### src/rtl/mnist_rx_pkg.sv
// Shared constants, state encoding and pixel addressing for the MNIST frame receiver.
package mnist_rx_pkg;
    localparam int IMG_W           = 16;
    localparam int IMG_BITS        = 256;
    localparam int BYTES_PER_FRAME = 32;
    localparam int INDEX_W         = 4;

    typedef enum logic {
        ST_IDLE,
        ST_FILL
    } rx_state_e;

    // Pixel (r,c) lives at this bit of the flat image vector; row 0 is the MSBs.
    function automatic int pixel_bit(input int r, input int c);
        return IMG_BITS - 1 - (IMG_W * r + c);
    endfunction
endpackage

### src/rtl/mnist_frame_receiver_if.sv
// Byte stream in, image/class results out; master drives bytes, slave is the receiver.
interface mnist_frame_receiver_if #(
    parameter int INDEX_W = 4
);
    logic [7:0]         byte_in;
    logic               byte_en;
    logic               sof;
    logic [255:0]       image;
    logic               image_valid;
    logic [INDEX_W-1:0] class_in;
    logic [INDEX_W-1:0] class_out;
    logic               class_valid;
    logic               frame_abort;
    logic [7:0]         frame_count;

    modport master (
        output byte_in, byte_en, sof, class_in,
        input  image, image_valid, class_out, class_valid, frame_abort, frame_count
    );

    modport slave (
        input  byte_in, byte_en, sof, class_in,
        output image, image_valid, class_out, class_valid, frame_abort, frame_count
    );
endinterface

### src/rtl/mnist_frame_receiver_valid_delay_line.sv
// Delays a valid strobe by DEPTH cycles; DEPTH=0 degenerates to a wire.
module valid_delay_line #(
    parameter int DEPTH = 2
) (
    input  logic clk,
    input  logic rst,
    input  logic in,
    output logic out
);
    generate
        if (DEPTH == 0) begin : g_wire
            assign out = in;
        end else begin : g_pipe
            logic [DEPTH-1:0] vld_pipe;

            // Each stage holds its own strobe, so back-to-back pulses never collide.
            always_ff @(posedge clk or posedge rst) begin
                if (rst) vld_pipe <= '0;
                else     vld_pipe <= (vld_pipe << 1) | DEPTH'(in);
            end

            assign out = vld_pipe[DEPTH-1];
        end
    endgenerate
endmodule

### src/rtl/mnist_frame_receiver.sv
// Assembles pixel bytes into a 16x16 binary image and captures the classifier's answer.
module mnist_frame_receiver #(
    parameter int BYTES_PER_FRAME    = 32,
    parameter int CLASSIFIER_LATENCY = 2,
    parameter int INDEX_W            = 4
) (
    input logic               clk,
    input logic               rst,
    mnist_frame_receiver_if.slave bus
);
    import mnist_rx_pkg::*;

    localparam int               CNT_W = $clog2(BYTES_PER_FRAME);
    localparam logic [CNT_W-1:0] LAST  = CNT_W'(BYTES_PER_FRAME - 1);

    rx_state_e           state;
    logic [CNT_W-1:0]    byte_cnt;
    logic [CNT_W-1:0]    wr_idx;
    logic [IMG_BITS-1:0] asm_q;
    logic [IMG_BITS-1:0] asm_next;
    logic                restart;
    logic                done;
    logic                cls_sample;

    // sof always lands its byte at slot 0; it only aborts if a partial frame exists.
    assign wr_idx  = bus.sof ? '0 : byte_cnt;
    assign restart = bus.byte_en && bus.sof && (state == ST_FILL) && (byte_cnt != '0);
    assign done    = bus.byte_en && (wr_idx == LAST);

    always_comb begin
        asm_next = asm_q;
        asm_next[IMG_BITS - 1 - 8 * int'(wr_idx) -: 8] = bus.byte_in;
    end

    always_ff @(posedge clk or posedge rst) begin
        if (rst) begin
            state           <= ST_IDLE;
            byte_cnt        <= '0;
            asm_q           <= '0;
            bus.image       <= '0;
            bus.image_valid <= 1'b0;
            bus.frame_abort <= 1'b0;
            bus.frame_count <= '0;
        end else begin
            bus.image_valid <= 1'b0;
            bus.frame_abort <= 1'b0;
            if (bus.byte_en) begin
                asm_q           <= asm_next;
                bus.frame_abort <= restart;
                if (done) begin
                    bus.image       <= asm_next;
                    bus.image_valid <= 1'b1;
                    bus.frame_count <= bus.frame_count + 8'd1;
                    byte_cnt        <= '0;
                    state           <= ST_IDLE;
                end else begin
                    byte_cnt <= wr_idx + 1'b1;
                    state    <= ST_FILL;
                end
            end
        end
    end

    valid_delay_line #(
        .DEPTH(CLASSIFIER_LATENCY)
    ) u_dly (
        .clk(clk),
        .rst(rst),
        .in (bus.image_valid),
        .out(cls_sample)
    );

    always_ff @(posedge clk or posedge rst) begin
        if (rst) begin
            bus.class_out   <= '0;
            bus.class_valid <= 1'b0;
        end else begin
            bus.class_valid <= cls_sample;
            if (cls_sample) bus.class_out <= bus.class_in;
        end
    end
endmodule

### src/flat_wrapper.sv
// flat-port wrapper written by rule: the top's interface ports become plain ports
module mnist_frame_receiver_flat import mnist_rx_pkg::*;
#(
    parameter int BYTES_PER_FRAME    = 32,
    parameter int CLASSIFIER_LATENCY = 2,
    parameter int INDEX_W            = 4
)
  (clk, rst, bus_byte_in, bus_byte_en, bus_sof, bus_class_in, bus_image, bus_image_valid, bus_class_out, bus_class_valid, bus_frame_abort, bus_frame_count);
  mnist_frame_receiver_if #(.INDEX_W(INDEX_W)) bus_i ();
  input logic clk;
  input logic rst;
  input wire logic [$bits(bus_i.byte_in)-1:0] bus_byte_in;
  input wire logic [$bits(bus_i.byte_en)-1:0] bus_byte_en;
  input wire logic [$bits(bus_i.sof)-1:0] bus_sof;
  input wire logic [$bits(bus_i.class_in)-1:0] bus_class_in;
  output wire logic [$bits(bus_i.image)-1:0] bus_image;
  output wire logic [$bits(bus_i.image_valid)-1:0] bus_image_valid;
  output wire logic [$bits(bus_i.class_out)-1:0] bus_class_out;
  output wire logic [$bits(bus_i.class_valid)-1:0] bus_class_valid;
  output wire logic [$bits(bus_i.frame_abort)-1:0] bus_frame_abort;
  output wire logic [$bits(bus_i.frame_count)-1:0] bus_frame_count;
  assign bus_i.byte_in = bus_byte_in;
  assign bus_i.byte_en = bus_byte_en;
  assign bus_i.sof = bus_sof;
  assign bus_i.class_in = bus_class_in;
  assign bus_image = bus_i.image;
  assign bus_image_valid = bus_i.image_valid;
  assign bus_class_out = bus_i.class_out;
  assign bus_class_valid = bus_i.class_valid;
  assign bus_frame_abort = bus_i.frame_abort;
  assign bus_frame_count = bus_i.frame_count;
  mnist_frame_receiver #(.BYTES_PER_FRAME(BYTES_PER_FRAME), .CLASSIFIER_LATENCY(CLASSIFIER_LATENCY), .INDEX_W(INDEX_W)) u_core (.clk(clk), .rst(rst), .bus(bus_i));
endmodule
### config.mk
export PLATFORM = asap7
export DESIGN_NAME = mnist_frame_receiver_flat
export DESIGN_NICKNAME = d
export VERILOG_FILES = /design/src/rtl/mnist_rx_pkg.sv /design/src/rtl/mnist_frame_receiver_if.sv /design/src/rtl/mnist_frame_receiver_valid_delay_line.sv /design/src/rtl/mnist_frame_receiver.sv /design/src/flat_wrapper.sv
export SDC_FILE = /design/constraint.sdc
export NUM_CORES = 1
export LEC_CHECK = 0
export BUFFER_PORTS_ARGS = -buffer_cell BUFx2_ASAP7_75t_R
export CAP_MARGIN = 20
export CORE_ASPECT_RATIO = 0.9
export CORE_UTILIZATION = 60
export CORNER = WC
export CTS_BUF_LIST = BUFx16f_ASAP7_75t_R
export DETAILED_ROUTE_END_ITERATION = 10
export PLACE_DENSITY = 0.82
export SLEW_MARGIN = 20
export SYNTH_ARGS = -nofsm -noshare
export SYNTH_HDL_FRONTEND = slang
export SYNTH_HIERARCHICAL = 1
export SYNTH_MINIMUM_KEEP_SIZE = 0
export SYNTH_SLANG_ARGS = --single-unit
### constraint.sdc
# times in ps, capacitances in fF
create_clock -name clk -period 6930 [get_ports clk]
set_input_delay 346.5 -clock clk [delete_from_list [all_inputs] [get_ports clk]]
set_output_delay 346.5 -clock clk [all_outputs]
set_load 1 [all_outputs]
==> results of run 1 <==
[layer usage]
metal	track usage, %	part of all wire, %
M4	3.36	15
M5	2.06	2.5
M2	34.3	33
M3	27.7	49
M7	0	0
M6	0	0
[sequential cells by signal (all words and copies together), names as in the netlist]
register	flops
u_core/bus.image	256
u_core/bus.image_valid	1
u_core/u_dly/g_pipe.vld_pipe	2
u_core/asm_q	248
u_core/state	1
u_core/bus.class_out	4
u_core/bus.frame_count	8
u_core/byte_cnt	5
u_core/bus.frame_abort	1
u_core/bus.class_valid	1
[kinds of logic after synthesis]
logic type	synth area share [%]
simple gates	21.5
compound gates	20.0
buf+inv	9.52
flops	48.7
xor+xnor	0.277
other cells	0.0213
[worst max-delay path, stage by stage]
cell and delay (ps):
BUFx5_ASAP7_75t_R 69, INVx2_ASAP7_75t_R 122, OR3x2_ASAP7_75t_R 154, BUFx5_ASAP7_75t_R 112
BUFx5_ASAP7_75t_R 130, BUFx3_ASAP7_75t_R 83, BUFx12f_ASAP7_75t_R 46, BUFx12f_ASAP7_75t_R 38
NAND2x1_ASAP7_75t_R 22, OA31x2_ASAP7_75t_R 44
[cells in the mapped netlist, drive strengths merged]
master / count / area, um^2
BUF: 246 / 22.9
OR5: 26 / 3.03
OA31: 152 / 33.2
AND4: 111 / 11.4
NOR3: 2 / 0.321
AND2: 75 / 6.56
AND3: 146 / 12.8
OR3: 24 / 2.10
AOI21: 132 / 15.4
OAI21: 3 / 0.350
AO32: 2 / 0.233
NOR2: 190 / 16.6
AO21: 155 / 13.6
NAND3: 11 / 1.76
OA21: 133 / 13.6
AND5: 26 / 4.26
INV: 367 / 16.2
OR4: 30 / 3.06
OA211: 49 / 5.72
NAND2: 287 / 25.1
DFFASRHQN: 527 / 200
OR2: 16 / 1.40
XNOR2: 7 / 1.14
TIEHI: 2 / 0.0875
[per-stage QoR]
stage	power, mW	area (um^2)	instances
finish	0.156	457	3620
global route	0.159	457	3620
CTS	0.155	453	3607
detailed placement	0.108	442	3556
global placement	0.108	442	3554
floorplan	0.108	434	3244
[where the power goes]
group / internal, mW / switching, mW
Sequential: 0.0678 / 0.00494
Clock: 0.0233 / 0.0244
Combinational: 0.0116 / 0.0192
[cell type report]
class	instances	area, um^2
clock buffer	29	9.30
clock inverter	22	1.43
fill	3295	220
inverter	367	16.3
multi-input combinational	1577	172
sequential	527	200
tap	228	6.65
tie	527	23.1
timing repair buffer	343	28.7
[final timing paths]
| kind | slack (ps) | endpoint | from | cells past startpoint |
|---|---|---|---|---|
| setup reg to reg | 5936 | u_core/bus.image[182]$_DFFE_PP0P_ | u_core/byte_cnt[4]$_DFFE_PP0P_ | 9 |
| hold reg to reg | 65 | u_core/u_dly/g_pipe.vld_pipe[0]$_DFF_PP0_ | u_core/bus.image_valid$_DFF_PP0_ | 1 |
| hold / removal | 65 | u_core/u_dly/g_pipe.vld_pipe[0]$_DFF_PP0_ | u_core/bus.image_valid$_DFF_PP0_ | 1 |
| min in group asynchronous | 239 | u_core/u_dly/g_pipe.vld_pipe[0]$_DFF_PP0_ | rst | 2 |
| setup / recovery | 5700 | u_core/bus.image[180]$_DFFE_PP0P_ | bus_byte_en | 10 |
| max in group asynchronous | 6250 | u_core/asm_q[129]$_DFFE_PP0P_ | rst | 6 |
==> metrics.txt, run 1 <==
# TYPE chip_impl_metric gauge
chip_impl_info{name="cp-start-kind",value="primary input"} 1
chip_impl_metric{name="final_layout_size_suffix_gt1_share",unit="%"} 24.9
chip_impl_metric{name="gr-usage-all-layers",unit="%"} 13.7
chip_impl_metric{name="io_buffers",unit=""} 286
chip_impl_metric{name="cts.htree.levels",unit=""} 1
chip_impl_metric{name="clock_tree_sinks",unit=""} 527
chip_impl_metric{name="synth_area_per_cell",unit="um^2"} 0.151
chip_impl_info{name="hp-class",value="reg -> reg"} 1
chip_impl_metric{name="postCtsResizedCells",unit=""} 0
chip_impl_metric{name="report.final.slew_viol_count",unit=""} 0
chip_impl_info{name="cp-end-kind",value="flip-flop"} 1
chip_impl_metric{name="power_density_over_the_cells",unit="nW/um^2"} 341
chip_impl_metric{name="vias_per_instance",unit=""} 7.86
chip_impl_metric{name="largest_net_degree_at_the_start_of_global_routing",unit=""} 85
chip_impl_metric{name="ir_drop",unit="uV"} 306
chip_impl_metric{name="sum_of_overflow_across_all_layers_after_global_routing",unit=""} 0
chip_impl_metric{name="core",unit="um^2"} 677
chip_impl_metric{name="clock_path_buffers",unit=""} 3
chip_impl_info{name="rsz_0062_raised_after_global_routing",value="no"} 1
chip_impl_metric{name="die_h",unit="um"} 26.8
chip_impl_metric{name="drt_iter0_markers",unit=""} 1036
chip_impl_metric{name="m3_wl",unit="um"} 4600
chip_impl_metric{name="initial_util",unit="%"} 60.7
chip_impl_metric{name="skew",unit="ps"} 14.0
chip_impl_info{name="outcome",value="finished clean"} 1
chip_impl_metric{name="synth.lib_cells_used.distinct",unit=""} 35
chip_impl_metric{name="timing_worst_slew_pin_value",unit="ps"} 264
chip_impl_metric{name="finalCoreUtilization",unit="%"} 67.5
chip_impl_metric{name="flow.area_growth_from_synthesis",unit="%"} 11.3
chip_impl_metric{name="dieWidth",unit="um"} 29.6
chip_impl_metric{name="hold_violations",unit=""} 0
chip_impl_metric{name="hold_slack_final",unit="ps"} 65.2
chip_impl_metric{name="route.detailed.drc",unit=""} 0
chip_impl_metric{name="routedWlPerCell",unit="um"} 2.58
chip_impl_metric{name="final_antenna_net_count",unit=""} 0
chip_impl_metric{name="layout.nets",unit=""} 3388
chip_impl_info{name="cts_tree",value="built"} 1
chip_impl_metric{name="postSynthCellCount",unit=""} 2719
chip_impl_metric{name="hpwl",unit="um"} 6280
chip_impl_metric{name="clkTransAtPathRegs",unit="ps"} 23
chip_impl_metric{name="worst-endpoint-required",unit="ps"} 7005
chip_impl_metric{name="setup_viol_count_final",unit=""} 0
chip_impl_metric{name="finalWirelength",unit="um"} 9330
chip_impl_metric{name="place.gp.congestion",unit=""} 0.592
chip_impl_metric{name="synth_seq_area_share",unit="%"} 48.7
chip_impl_metric{name="rows",unit=""} 91
chip_impl_metric{name="m2_wire_length",unit="um"} 3060
chip_impl_metric{name="ioPinCount",unit=""} 287
chip_impl_metric{name="cts_made_buffers",unit=""} 29
chip_impl_metric{name="ys_warn_count",unit=""} 34
chip_impl_metric{name="p_leak",unit="nW"} 4710
chip_impl_metric{name="clock_latency",unit="ps"} 116
chip_impl_metric{name="layout_setup_ws",unit="ps"} 5700
chip_impl_metric{name="period_needed",unit="ps"} 1230
chip_impl_info{name="cts-root-buf",value="BUFx16f_ASAP7_75t_R"} 1
chip_impl_metric{name="post-place-ws",unit="ps"} 5635
chip_impl_info{name="layout.cells.most_common_list",value="527 x DFFASRHQNx1_ASAP7_75t_R, 527 x TIEHIx1_ASAP7_75t_R, 362 x INVx1_ASAP7_75t_R"} 1
chip_impl_metric{name="m4_wirelength_from_detailed_routing",unit="um"} 1430
chip_impl_metric{name="finalCritPeriodShare",unit="%"} 17.7
chip_impl_metric{name="diodes",unit=""} 0
chip_impl_metric{name="crit_fanout",unit=""} 62
chip_impl_info{name="path_class",value="in -> reg"} 1
chip_impl_metric{name="syn-cell-area",unit="um^2"} 411
chip_impl_metric{name="grt_pass1_vias",unit=""} 24722
chip_impl_metric{name="critPathArrivalTime",unit="ps"} 1305
chip_impl_metric{name="post-cts-setup-buffers",unit=""} 0
chip_impl_metric{name="cts_hold_repair.buffers",unit=""} 0
chip_impl_metric{name="design.die.area",unit="um^2"} 793
chip_impl_metric{name="grt_first_pass_wirelength",unit="um"} 14100
chip_impl_metric{name="vias",unit=""} 28437
chip_impl_metric{name="max-cap-violations",unit=""} 0
chip_impl_metric{name="first_pass_drt_iterations",unit=""} 6
chip_impl_metric{name="total_negative_setup_slacks",unit="ps"} 0
chip_impl_metric{name="maxClockFrequency",unit="GHz"} 0.813
chip_impl_metric{name="postSynthRegisterBits",unit=""} 527
chip_impl_metric{name="slew_headroom",unit="%"} 17.4
Power figures use the tool's default switching activity.
==> inputs of run 2 (changes only) <==
--- a/config.mk
+++ b/config.mk
@@ -8,11 +8,11 @@
 export BUFFER_PORTS_ARGS = -buffer_cell BUFx2_ASAP7_75t_R
 export CAP_MARGIN = 20
 export CORE_ASPECT_RATIO = 0.9
-export CORE_UTILIZATION = 60
+export CORE_UTILIZATION = 55
 export CORNER = WC
 export CTS_BUF_LIST = BUFx16f_ASAP7_75t_R
 export DETAILED_ROUTE_END_ITERATION = 10
-export PLACE_DENSITY = 0.82
+export PLACE_DENSITY = 0.79
 export SLEW_MARGIN = 20
 export SYNTH_ARGS = -nofsm -noshare
 export SYNTH_HDL_FRONTEND = slang
==> constraint.sdc (replaced) <==
# times in ps, capacitances in fF
create_clock -name clk -period 1030 [get_ports clk]
set_input_delay 51.5 -clock clk [delete_from_list [all_inputs] [get_ports clk]]
set_output_delay 51.5 -clock clk [all_outputs]
set_load 1 [all_outputs]
==> run 2 against run 1 <==
- non-clock buffer count is 11 higher
- clock skew is 1.6 ps lower
- critical endpoint is now u_core/asm_q[212]$_DFFE_PP0P_
- die area is 8.4% higher
- sequential share of layout area is 0.15 points lower
- critical path type is now reg -> reg
- highest routed layer unchanged
==> metrics.txt, run 2 (synthesis results as in run 1) <==
# TYPE chip_impl_metric gauge
chip_impl_info{name="outcome",value="finished clean"} 1
chip_impl_info{name="path_class",value="reg -> reg"} 1
chip_impl_metric{name="drt_iter0_markers",unit=""} 817
chip_impl_metric{name="place.gp.congestion",unit=""} 0.581
chip_impl_metric{name="ff2ff_path_depth",unit=""} 7
chip_impl_metric{name="clock_path_buffers",unit=""} 3
chip_impl_metric{name="filler_cell_count",unit=""} 3815
chip_impl_metric{name="grt_pass1_vias",unit=""} 23960
chip_impl_metric{name="clock_tree_sinks",unit=""} 527
chip_impl_metric{name="layout.nets",unit=""} 3400
chip_impl_metric{name="report.final.slew_viol_count",unit=""} 0
chip_impl_info{name="cts_tree",value="built"} 1
chip_impl_metric{name="clkTransAtPathRegs",unit="ps"} 23
chip_impl_metric{name="ir_drop",unit="uV"} 1510
chip_impl_metric{name="hold_slack_final",unit="ps"} 8.46
chip_impl_info{name="largest-register",value="u_core/bus.image"} 1
chip_impl_metric{name="total_power",unit="mW"} 1.04
chip_impl_metric{name="design.die.area",unit="um^2"} 860
chip_impl_metric{name="hold_violations",unit=""} 0
chip_impl_metric{name="gr-usage-all-layers",unit="%"} 12.6
chip_impl_metric{name="initial_util",unit="%"} 55.7
chip_impl_metric{name="worst-endpoint-required",unit="ps"} 1110
chip_impl_info{name="reg2reg_from",value="u_core/byte_cnt[0]$_DFFE_PP0P_"} 1
chip_impl_info{name="cp-end-kind",value="flip-flop"} 1
chip_impl_metric{name="p_leak",unit="nW"} 4720
chip_impl_metric{name="finalCoreUtilization",unit="%"} 62.2
chip_impl_metric{name="period_needed",unit="ps"} 771
chip_impl_metric{name="holdPathStages",unit=""} 5
chip_impl_metric{name="power_density_over_the_cells",unit="nW/um^2"} 2260
chip_impl_metric{name="slew_headroom",unit="%"} 19.8
chip_impl_metric{name="setup_viol_count_final",unit=""} 0
chip_impl_metric{name="clock_latency",unit="ps"} 115
chip_impl_metric{name="critPathArrivalTime",unit="ps"} 851
chip_impl_metric{name="cts_hold_repair.buffers",unit=""} 8
chip_impl_info{name="cp-start-kind",value="flip-flop"} 1
chip_impl_info{name="layout.cells.most_common_list",value="527 x DFFASRHQNx1_ASAP7_75t_R, 527 x TIEHIx1_ASAP7_75t_R, 360 x INVx1_ASAP7_75t_R"} 1
chip_impl_metric{name="finalCritPeriodShare",unit="%"} 74.8
chip_impl_metric{name="final_layout_size_suffix_gt1_share",unit="%"} 25.3
chip_impl_metric{name="crit_fanout",unit=""} 26
chip_impl_metric{name="dieWidth",unit="um"} 30.8
chip_impl_metric{name="worst-r2r-setup-slack",unit="ps"} 259
chip_impl_metric{name="vias_per_instance",unit=""} 7.76
chip_impl_metric{name="cts_made_buffers",unit=""} 30
chip_impl_metric{name="flow.area_growth_from_synthesis",unit="%"} 11.7
chip_impl_metric{name="postCtsResizedCells",unit=""} 0
chip_impl_info{name="registers_with_the_most_flip_flops",value="u_core/bus.image: 256 flops, u_core/asm_q: 248 flops, u_core/bus.frame_count: 8 flops"} 1
chip_impl_metric{name="largest_register_ff_count",unit=""} 256
chip_impl_metric{name="final_antenna_net_count",unit=""} 0
chip_impl_info{name="cts-root-buf",value="BUFx16f_ASAP7_75t_R"} 1
chip_impl_info{name="holdPathEnd",value="u_core/bus.class_out[1]$_DFFE_PP0P_"} 1
chip_impl_info{name="timing.rr.end",value="u_core/asm_q[212]$_DFFE_PP0P_"} 1
chip_impl_metric{name="maxClockFrequency",unit="GHz"} 1.30
chip_impl_metric{name="post-cts-setup-buffers",unit=""} 0
chip_impl_metric{name="timing_worst_slew_pin_value",unit="ps"} 257
chip_impl_metric{name="hpwl",unit="um"} 6180
chip_impl_metric{name="finalWirelength",unit="um"} 9290
chip_impl_metric{name="total_negative_setup_slacks",unit="ps"} 0
chip_impl_metric{name="core",unit="um^2"} 737
chip_impl_metric{name="grt_first_pass_wirelength",unit="um"} 13900
chip_impl_metric{name="io_buffers",unit=""} 286
chip_impl_metric{name="vias",unit=""} 28290
chip_impl_metric{name="ioPinCount",unit=""} 287
chip_impl_metric{name="diodes",unit=""} 0
chip_impl_metric{name="route.detailed.drc",unit=""} 0
chip_impl_metric{name="sum_of_overflow_across_all_layers_after_global_routing",unit=""} 0
chip_impl_metric{name="cts.htree.levels",unit=""} 1
chip_impl_metric{name="max-cap-violations",unit=""} 0
chip_impl_metric{name="die_h",unit="um"} 27.9
chip_impl_metric{name="largest_net_degree_at_the_start_of_global_routing",unit=""} 92
chip_impl_info{name="rsz_0062_raised_after_global_routing",value="no"} 1
chip_impl_metric{name="routedWlPerCell",unit="um"} 2.55
chip_impl_info{name="min-delay-start",value="bus_class_in[1]"} 1
chip_impl_metric{name="rows",unit=""} 95
chip_impl_info{name="hp-class",value="in -> reg"} 1
chip_impl_metric{name="skew",unit="ps"} 12.4
chip_impl_metric{name="first_pass_drt_iterations",unit=""} 4
==> run 2: changes by cell type in the layout (fill, tap and decap cells not counted), moves of 3 or more <==
cell / before / now
BUFx10_ASAP7_75t_R: 4 / 0
BUFx16f_ASAP7_75t_R: 32 / 35
BUFx2_ASAP7_75t_R: 310 / 316
BUFx3_ASAP7_75t_R: 7 / 10
BUFx4f_ASAP7_75t_R: 1 / 4
INVx3_ASAP7_75t_R: 6 / 9
==> run 2: worst max-delay path, stage by stage, from the launching register on <==
cell                     delay, ps
DFFASRHQNx1_ASAP7_75t_R        139
BUFx2_ASAP7_75t_R              117
INVx1_ASAP7_75t_R               40
BUFx2_ASAP7_75t_R               77
AND2x2_ASAP7_75t_R             105
BUFx2_ASAP7_75t_R              107
NAND3x1_ASAP7_75t_R             91
AO21x1_ASAP7_75t_R              48
==> run 2: worst max path at each step <==
stage | to | start | cells past startpoint | slack [ps]
6_report | u_core/asm_q[212]$_DFFE_PP0P_ | u_core/byte_cnt[0]$_DFFE_PP0P_ | 7 | 259
5_1_grt | u_core/asm_q[212]$_DFFE_PP0P_ | u_core/byte_cnt[0]$_DFFE_PP0P_ | 7 | 253
4_1_cts | u_core/asm_q[212]$_DFFE_PP0P_ | u_core/byte_cnt[0]$_DFFE_PP0P_ | 7 | 279
3_5_place_dp | u_core/asm_q[212]$_DFFE_PP0P_ | u_core/byte_cnt[0]$_DFFE_PP0P_ | 7 | 279
3_3_place_gp | u_core/bus.image[212]$_DFFE_PP0P_ | u_core/byte_cnt[0]$_DFFE_PP0P_ | 7 | 293
2_1_floorplan | u_core/asm_q[100]$_DFFE_PP0P_ | rst | 1 | 135
==> run 2: area by class of cell <==
type / instances / area, um^2 / area share [%]
clock buffer: 31 / 9.94 / 2.17
clock inverter: 25 / 1.63 / 0.356
inverter: 367 / 16.4 / 3.57
multi-input combinational: 1577 / 172 / 37.4
sequential: 527 / 200 / 43.6
tap: 238 / 6.94 / 1.51
tie: 527 / 23.1 / 5.03
timing repair buffer: 354 / 29.1 / 6.34
==> run 2: metrics by stage <==
stage	area [um^2]	setup WS (ps)	cells
final	458	259	3646
after global routing	458	253	3646
after CTS	455	279	3630
after detailed placement	443	279	3566
after global placement	443	293	3566
after floorplan	434	135	3244
==> run 2: power breakdown <==
part           switching, mW  leakage [nW]  internal, mW
Clock                  0.168           241         0.167
Combinational          0.128          3030        0.0789
Sequential            0.0331          1450         0.456
Total                  0.328          4720         0.703
==> run 2: metal layers <==
metal	up-vias	wire (um)	GRT usage [%]
M1	9817	-	-
M2	15854	3260	32.0
M3	2343	4480	24.9
M4	276	1250	2.76
M5	0	294	2.22
M6	0	0	0
M7	-	0	0
==> inputs of run 3 (changes only) <==
==> constraint.sdc (replaced) <==
# times in ps, capacitances in fF
create_clock -name clk -period 645 [get_ports clk]
set_input_delay 32.25 -clock clk [delete_from_list [all_inputs] [get_ports clk]]
set_output_delay 32.25 -clock clk [all_outputs]
set_load 1 [all_outputs]
==> run 3 against run 2 <==
- largest cell class unchanged
- largest power group unchanged
- die area did not move
- combinational power rose by 60%
- sequential share of layout area fell by 0.33 points
- the run now ends with hold timing unresolved
- final cell count rose by 1.2%
- total power rose by 61%
- clock skew fell by 0.75 ps
- via count fell by 0.16%
- cell area rose by 0.77%
- count of clock-buffer cells in the layout did not move
- flip-flop and latch count did not move
==> metrics.txt, run 3 (synthesis results as in run 1) <==
# TYPE chip_impl_metric gauge
chip_impl_info{name="failed_checks",value="hold timing"} 1
chip_impl_metric{name="flow.area_growth_from_synthesis",unit="%"} 12.5
chip_impl_info{name="hp-class",value="in -> async"} 1
chip_impl_metric{name="sum_of_overflow_across_all_layers_after_global_routing",unit=""} 0
chip_impl_metric{name="slew_headroom",unit="%"} 22.7
chip_impl_metric{name="gr-usage-all-layers",unit="%"} 12.7
chip_impl_metric{name="rows",unit=""} 95
chip_impl_info{name="outcome",value="finished, violations left"} 1
chip_impl_metric{name="io_buffers",unit=""} 286
chip_impl_metric{name="post-cts-setup-buffers",unit=""} 0
chip_impl_info{name="start_point_of_the_critical_path",value="u_core/byte_cnt[0]$_DFFE_PP0P_"} 1
chip_impl_metric{name="place.gp.congestion",unit=""} 0.588
chip_impl_metric{name="ff2ff_path_depth",unit=""} 8
chip_impl_info{name="cts_tree",value="built"} 1
chip_impl_metric{name="ioPinCount",unit=""} 287
chip_impl_metric{name="core",unit="um^2"} 737
chip_impl_info{name="critPathMostFrequentCell",value="BUFx2_ASAP7_75t_R"} 1
chip_impl_info{name="layout.cells.most_common_list",value="527 x DFFASRHQNx1_ASAP7_75t_R, 527 x TIEHIx1_ASAP7_75t_R, 363 x INVx1_ASAP7_75t_R"} 1
chip_impl_metric{name="hpwl",unit="um"} 6380
chip_impl_metric{name="finalCritPeriodShare",unit="%"} 92.0
chip_impl_metric{name="route.detailed.drc",unit=""} 0
chip_impl_info{name="rsz_0062_raised_after_global_routing",value="no"} 1
chip_impl_metric{name="grt_first_pass_wirelength",unit="um"} 14000
chip_impl_metric{name="critical_path_buf_inv_count",unit=""} 4
chip_impl_info{name="path_class",value="reg -> reg"} 1
chip_impl_info{name="timing.rr.end",value="u_core/asm_q[252]$_DFFE_PP0P_"} 1
chip_impl_metric{name="routedWlPerCell",unit="um"} 2.53
chip_impl_metric{name="timing_worst_slew_pin_value",unit="ps"} 247
chip_impl_metric{name="ir_drop",unit="uV"} 2720
chip_impl_metric{name="worst-path-stages",unit=""} 8
chip_impl_metric{name="dieWidth",unit="um"} 30.8
chip_impl_metric{name="vias_per_instance",unit=""} 7.66
chip_impl_metric{name="total_negative_setup_slacks",unit="ps"} 0
chip_impl_metric{name="vias",unit=""} 28244
chip_impl_info{name="cts-root-buf",value="BUFx16f_ASAP7_75t_R"} 1
chip_impl_metric{name="cts.htree.levels",unit=""} 1
chip_impl_metric{name="finalWirelength",unit="um"} 9330
chip_impl_metric{name="clock_tree_sinks",unit=""} 527
chip_impl_metric{name="filler_cell_count",unit=""} 3760
chip_impl_metric{name="worst-r2r-setup-slack",unit="ps"} 52
chip_impl_metric{name="largest_register_ff_count",unit=""} 256
chip_impl_metric{name="layout.nets",unit=""} 3443
chip_impl_metric{name="layout.area.seq",unit="um^2"} 200
chip_impl_metric{name="final-instance-count-excl-fill",unit=""} 3688
chip_impl_metric{name="post-place-ws",unit="ps"} 81.1
chip_impl_info{name="critical-path-slowest-cell",value="DFFASRHQNx1_ASAP7_75t_R"} 1
chip_impl_metric{name="max-cap-violations",unit=""} 0
chip_impl_metric{name="clkTransAtPathRegs",unit="ps"} 24
chip_impl_metric{name="setup_viol_count_final",unit=""} 0
chip_impl_metric{name="crit_fanout",unit=""} 13
chip_impl_metric{name="period_needed",unit="ps"} 593
chip_impl_info{name="cpLargestDelayFamily",value="buffers and inverters"} 1
chip_impl_metric{name="grt_pass1_vias",unit=""} 24443
chip_impl_info{name="cp_cell_sequence",value="BUFx2 -> AND3x1 -> BUFx2 -> AO21x1 -> BUFx2 -> AOI21x1 -> AO21x1 -> BUFx2"} 1
chip_impl_metric{name="cell_count_after_placement",unit=""} 3607
chip_impl_metric{name="power_density_over_the_cells",unit="nW/um^2"} 3600
chip_impl_metric{name="critPathArrivalTime",unit="ps"} 698
chip_impl_info{name="cp-start-kind",value="flip-flop"} 1
chip_impl_metric{name="design_area",unit="um^2"} 462
chip_impl_metric{name="hold_violations",unit=""} 1
chip_impl_metric{name="worst_path_largest_cell_delay",unit="ps"} 136
chip_impl_metric{name="layout_setup_ws",unit="ps"} 51.6
chip_impl_metric{name="cts_made_buffers",unit=""} 30
chip_impl_metric{name="clock_latency",unit="ps"} 114
chip_impl_metric{name="largest_net_degree_at_the_start_of_global_routing",unit=""} 82
chip_impl_metric{name="hold_slack_final",unit="ps"} -3.50
chip_impl_metric{name="diodes",unit=""} 0
chip_impl_metric{name="final_antenna_net_count",unit=""} 0
chip_impl_info{name="worst_setup_path_endpoint",value="u_core/asm_q[252]$_DFFE_PP0P_"} 1
chip_impl_metric{name="clock_path_buffers",unit=""} 3
chip_impl_metric{name="first_pass_drt_iterations",unit=""} 4
chip_impl_metric{name="final_layout_size_suffix_gt1_share",unit="%"} 26.1
chip_impl_metric{name="report.final.slew_viol_count",unit=""} 0
chip_impl_metric{name="drt_iter0_markers",unit=""} 983
chip_impl_metric{name="design.die.area",unit="um^2"} 860
chip_impl_metric{name="p_leak",unit="nW"} 4780
chip_impl_metric{name="die_h",unit="um"} 27.9
chip_impl_info{name="largest-register",value="u_core/bus.image"} 1
chip_impl_metric{name="initial_util",unit="%"} 55.7
chip_impl_metric{name="multi_input_area",unit="um^2"} 172
chip_impl_info{name="reg2reg_from",value="u_core/byte_cnt[0]$_DFFE_PP0P_"} 1
chip_impl_metric{name="dpl_cell_area",unit="um^2"} 446
chip_impl_info{name="cp-end-kind",value="flip-flop"} 1
chip_impl_metric{name="worst-endpoint-required",unit="ps"} 750
chip_impl_info{name="registers_with_the_most_flip_flops",value="u_core/bus.image: 256 flops, u_core/asm_q: 248 flops, u_core/bus.frame_count: 8 flops"} 1
chip_impl_metric{name="maxClockFrequency",unit="GHz"} 1.69
chip_impl_metric{name="skew",unit="ps"} 11.7
## run 3: power by group
| part | total, mW | switching [mW] | internal [mW] |
|---|---|---|---|
| sequential | 0.784 | 0.0535 | 0.729 |
| clock | 0.544 | 0.274 | 0.270 |
| combinational | 0.337 | 0.203 | 0.131 |
| total | 1.66 | 0.530 | 1.13 |
## run 3: worst min-delay path by stage
stage	end	depth (start not counted)
after floorplan	u_core/u_dly/g_pipe.vld_pipe[0]$_DFF_PP0_	1
after global placement	u_core/u_dly/g_pipe.vld_pipe[1]$_DFF_PP0_	2
after detailed placement	u_core/u_dly/g_pipe.vld_pipe[0]$_DFF_PP0_	2
after CTS	u_core/bus.image[142]$_DFFE_PP0P_	4
after global routing	u_core/bus.image[142]$_DFFE_PP0P_	4
final	u_core/bus.image[142]$_DFFE_PP0P_	4
## run 3: stage by stage
stage / total power, mW / util [%]
floorplan: 1.09 / -
global placement: 1.12 / 60.6
detailed placement: 1.12 / 60.6
CTS: 1.66 / 62.4
global route: 1.71 / 62.7
finish: 1.66 / 62.7
## run 3: timing repair
| item | 4_1_cts | 5_1_grt |
|---|---|---|
| gates resized for setup | 0 | 0 |
| hold buffers | 16 | 0 |
| endpoints found under the hold margin | 88 | 0 |
## run 3: layout make-up
cell class / count / share of cell area [%]
clock buffer: 31 / 2.15
clock inverter: 24 / 0.432
inverter: 367 / 3.59
multi-input combinational: 1577 / 37.2
sequential: 527 / 43.2
tap: 238 / 1.50
tie: 527 / 4.99
timing repair buffer: 397 / 6.93
## run 3: worst register-to-register path, stage delays in order (launching register included)
cell and delay (ps):
DFFASRHQNx1_ASAP7_75t_R 136, BUFx2_ASAP7_75t_R 69, AND3x1_ASAP7_75t_R 105, BUFx2_ASAP7_75t_R 86
AO21x1_ASAP7_75t_R 43, BUFx2_ASAP7_75t_R 55, AOI21x1_ASAP7_75t_R 24, AO21x1_ASAP7_75t_R 38
BUFx2_ASAP7_75t_R 29
## run 3: per-layer routing
| metal | vias up | share of wire, % | track usage (%) | wire (um) |
|---|---|---|---|---|
| M4 | 293 | 13 | 2.71 | 1240 |
| M3 | 2257 | 48 | 25.4 | 4520 |
| M5 | 4 | 3.3 | 2.42 | 304 |
| M1 | 9903 | - | - | - |
| M2 | 15787 | 35 | 32.0 | 3260 |
| M6 | 0 | 0.043 | 0 | 4 |
| M7 | - | 0 | 0 | 0 |
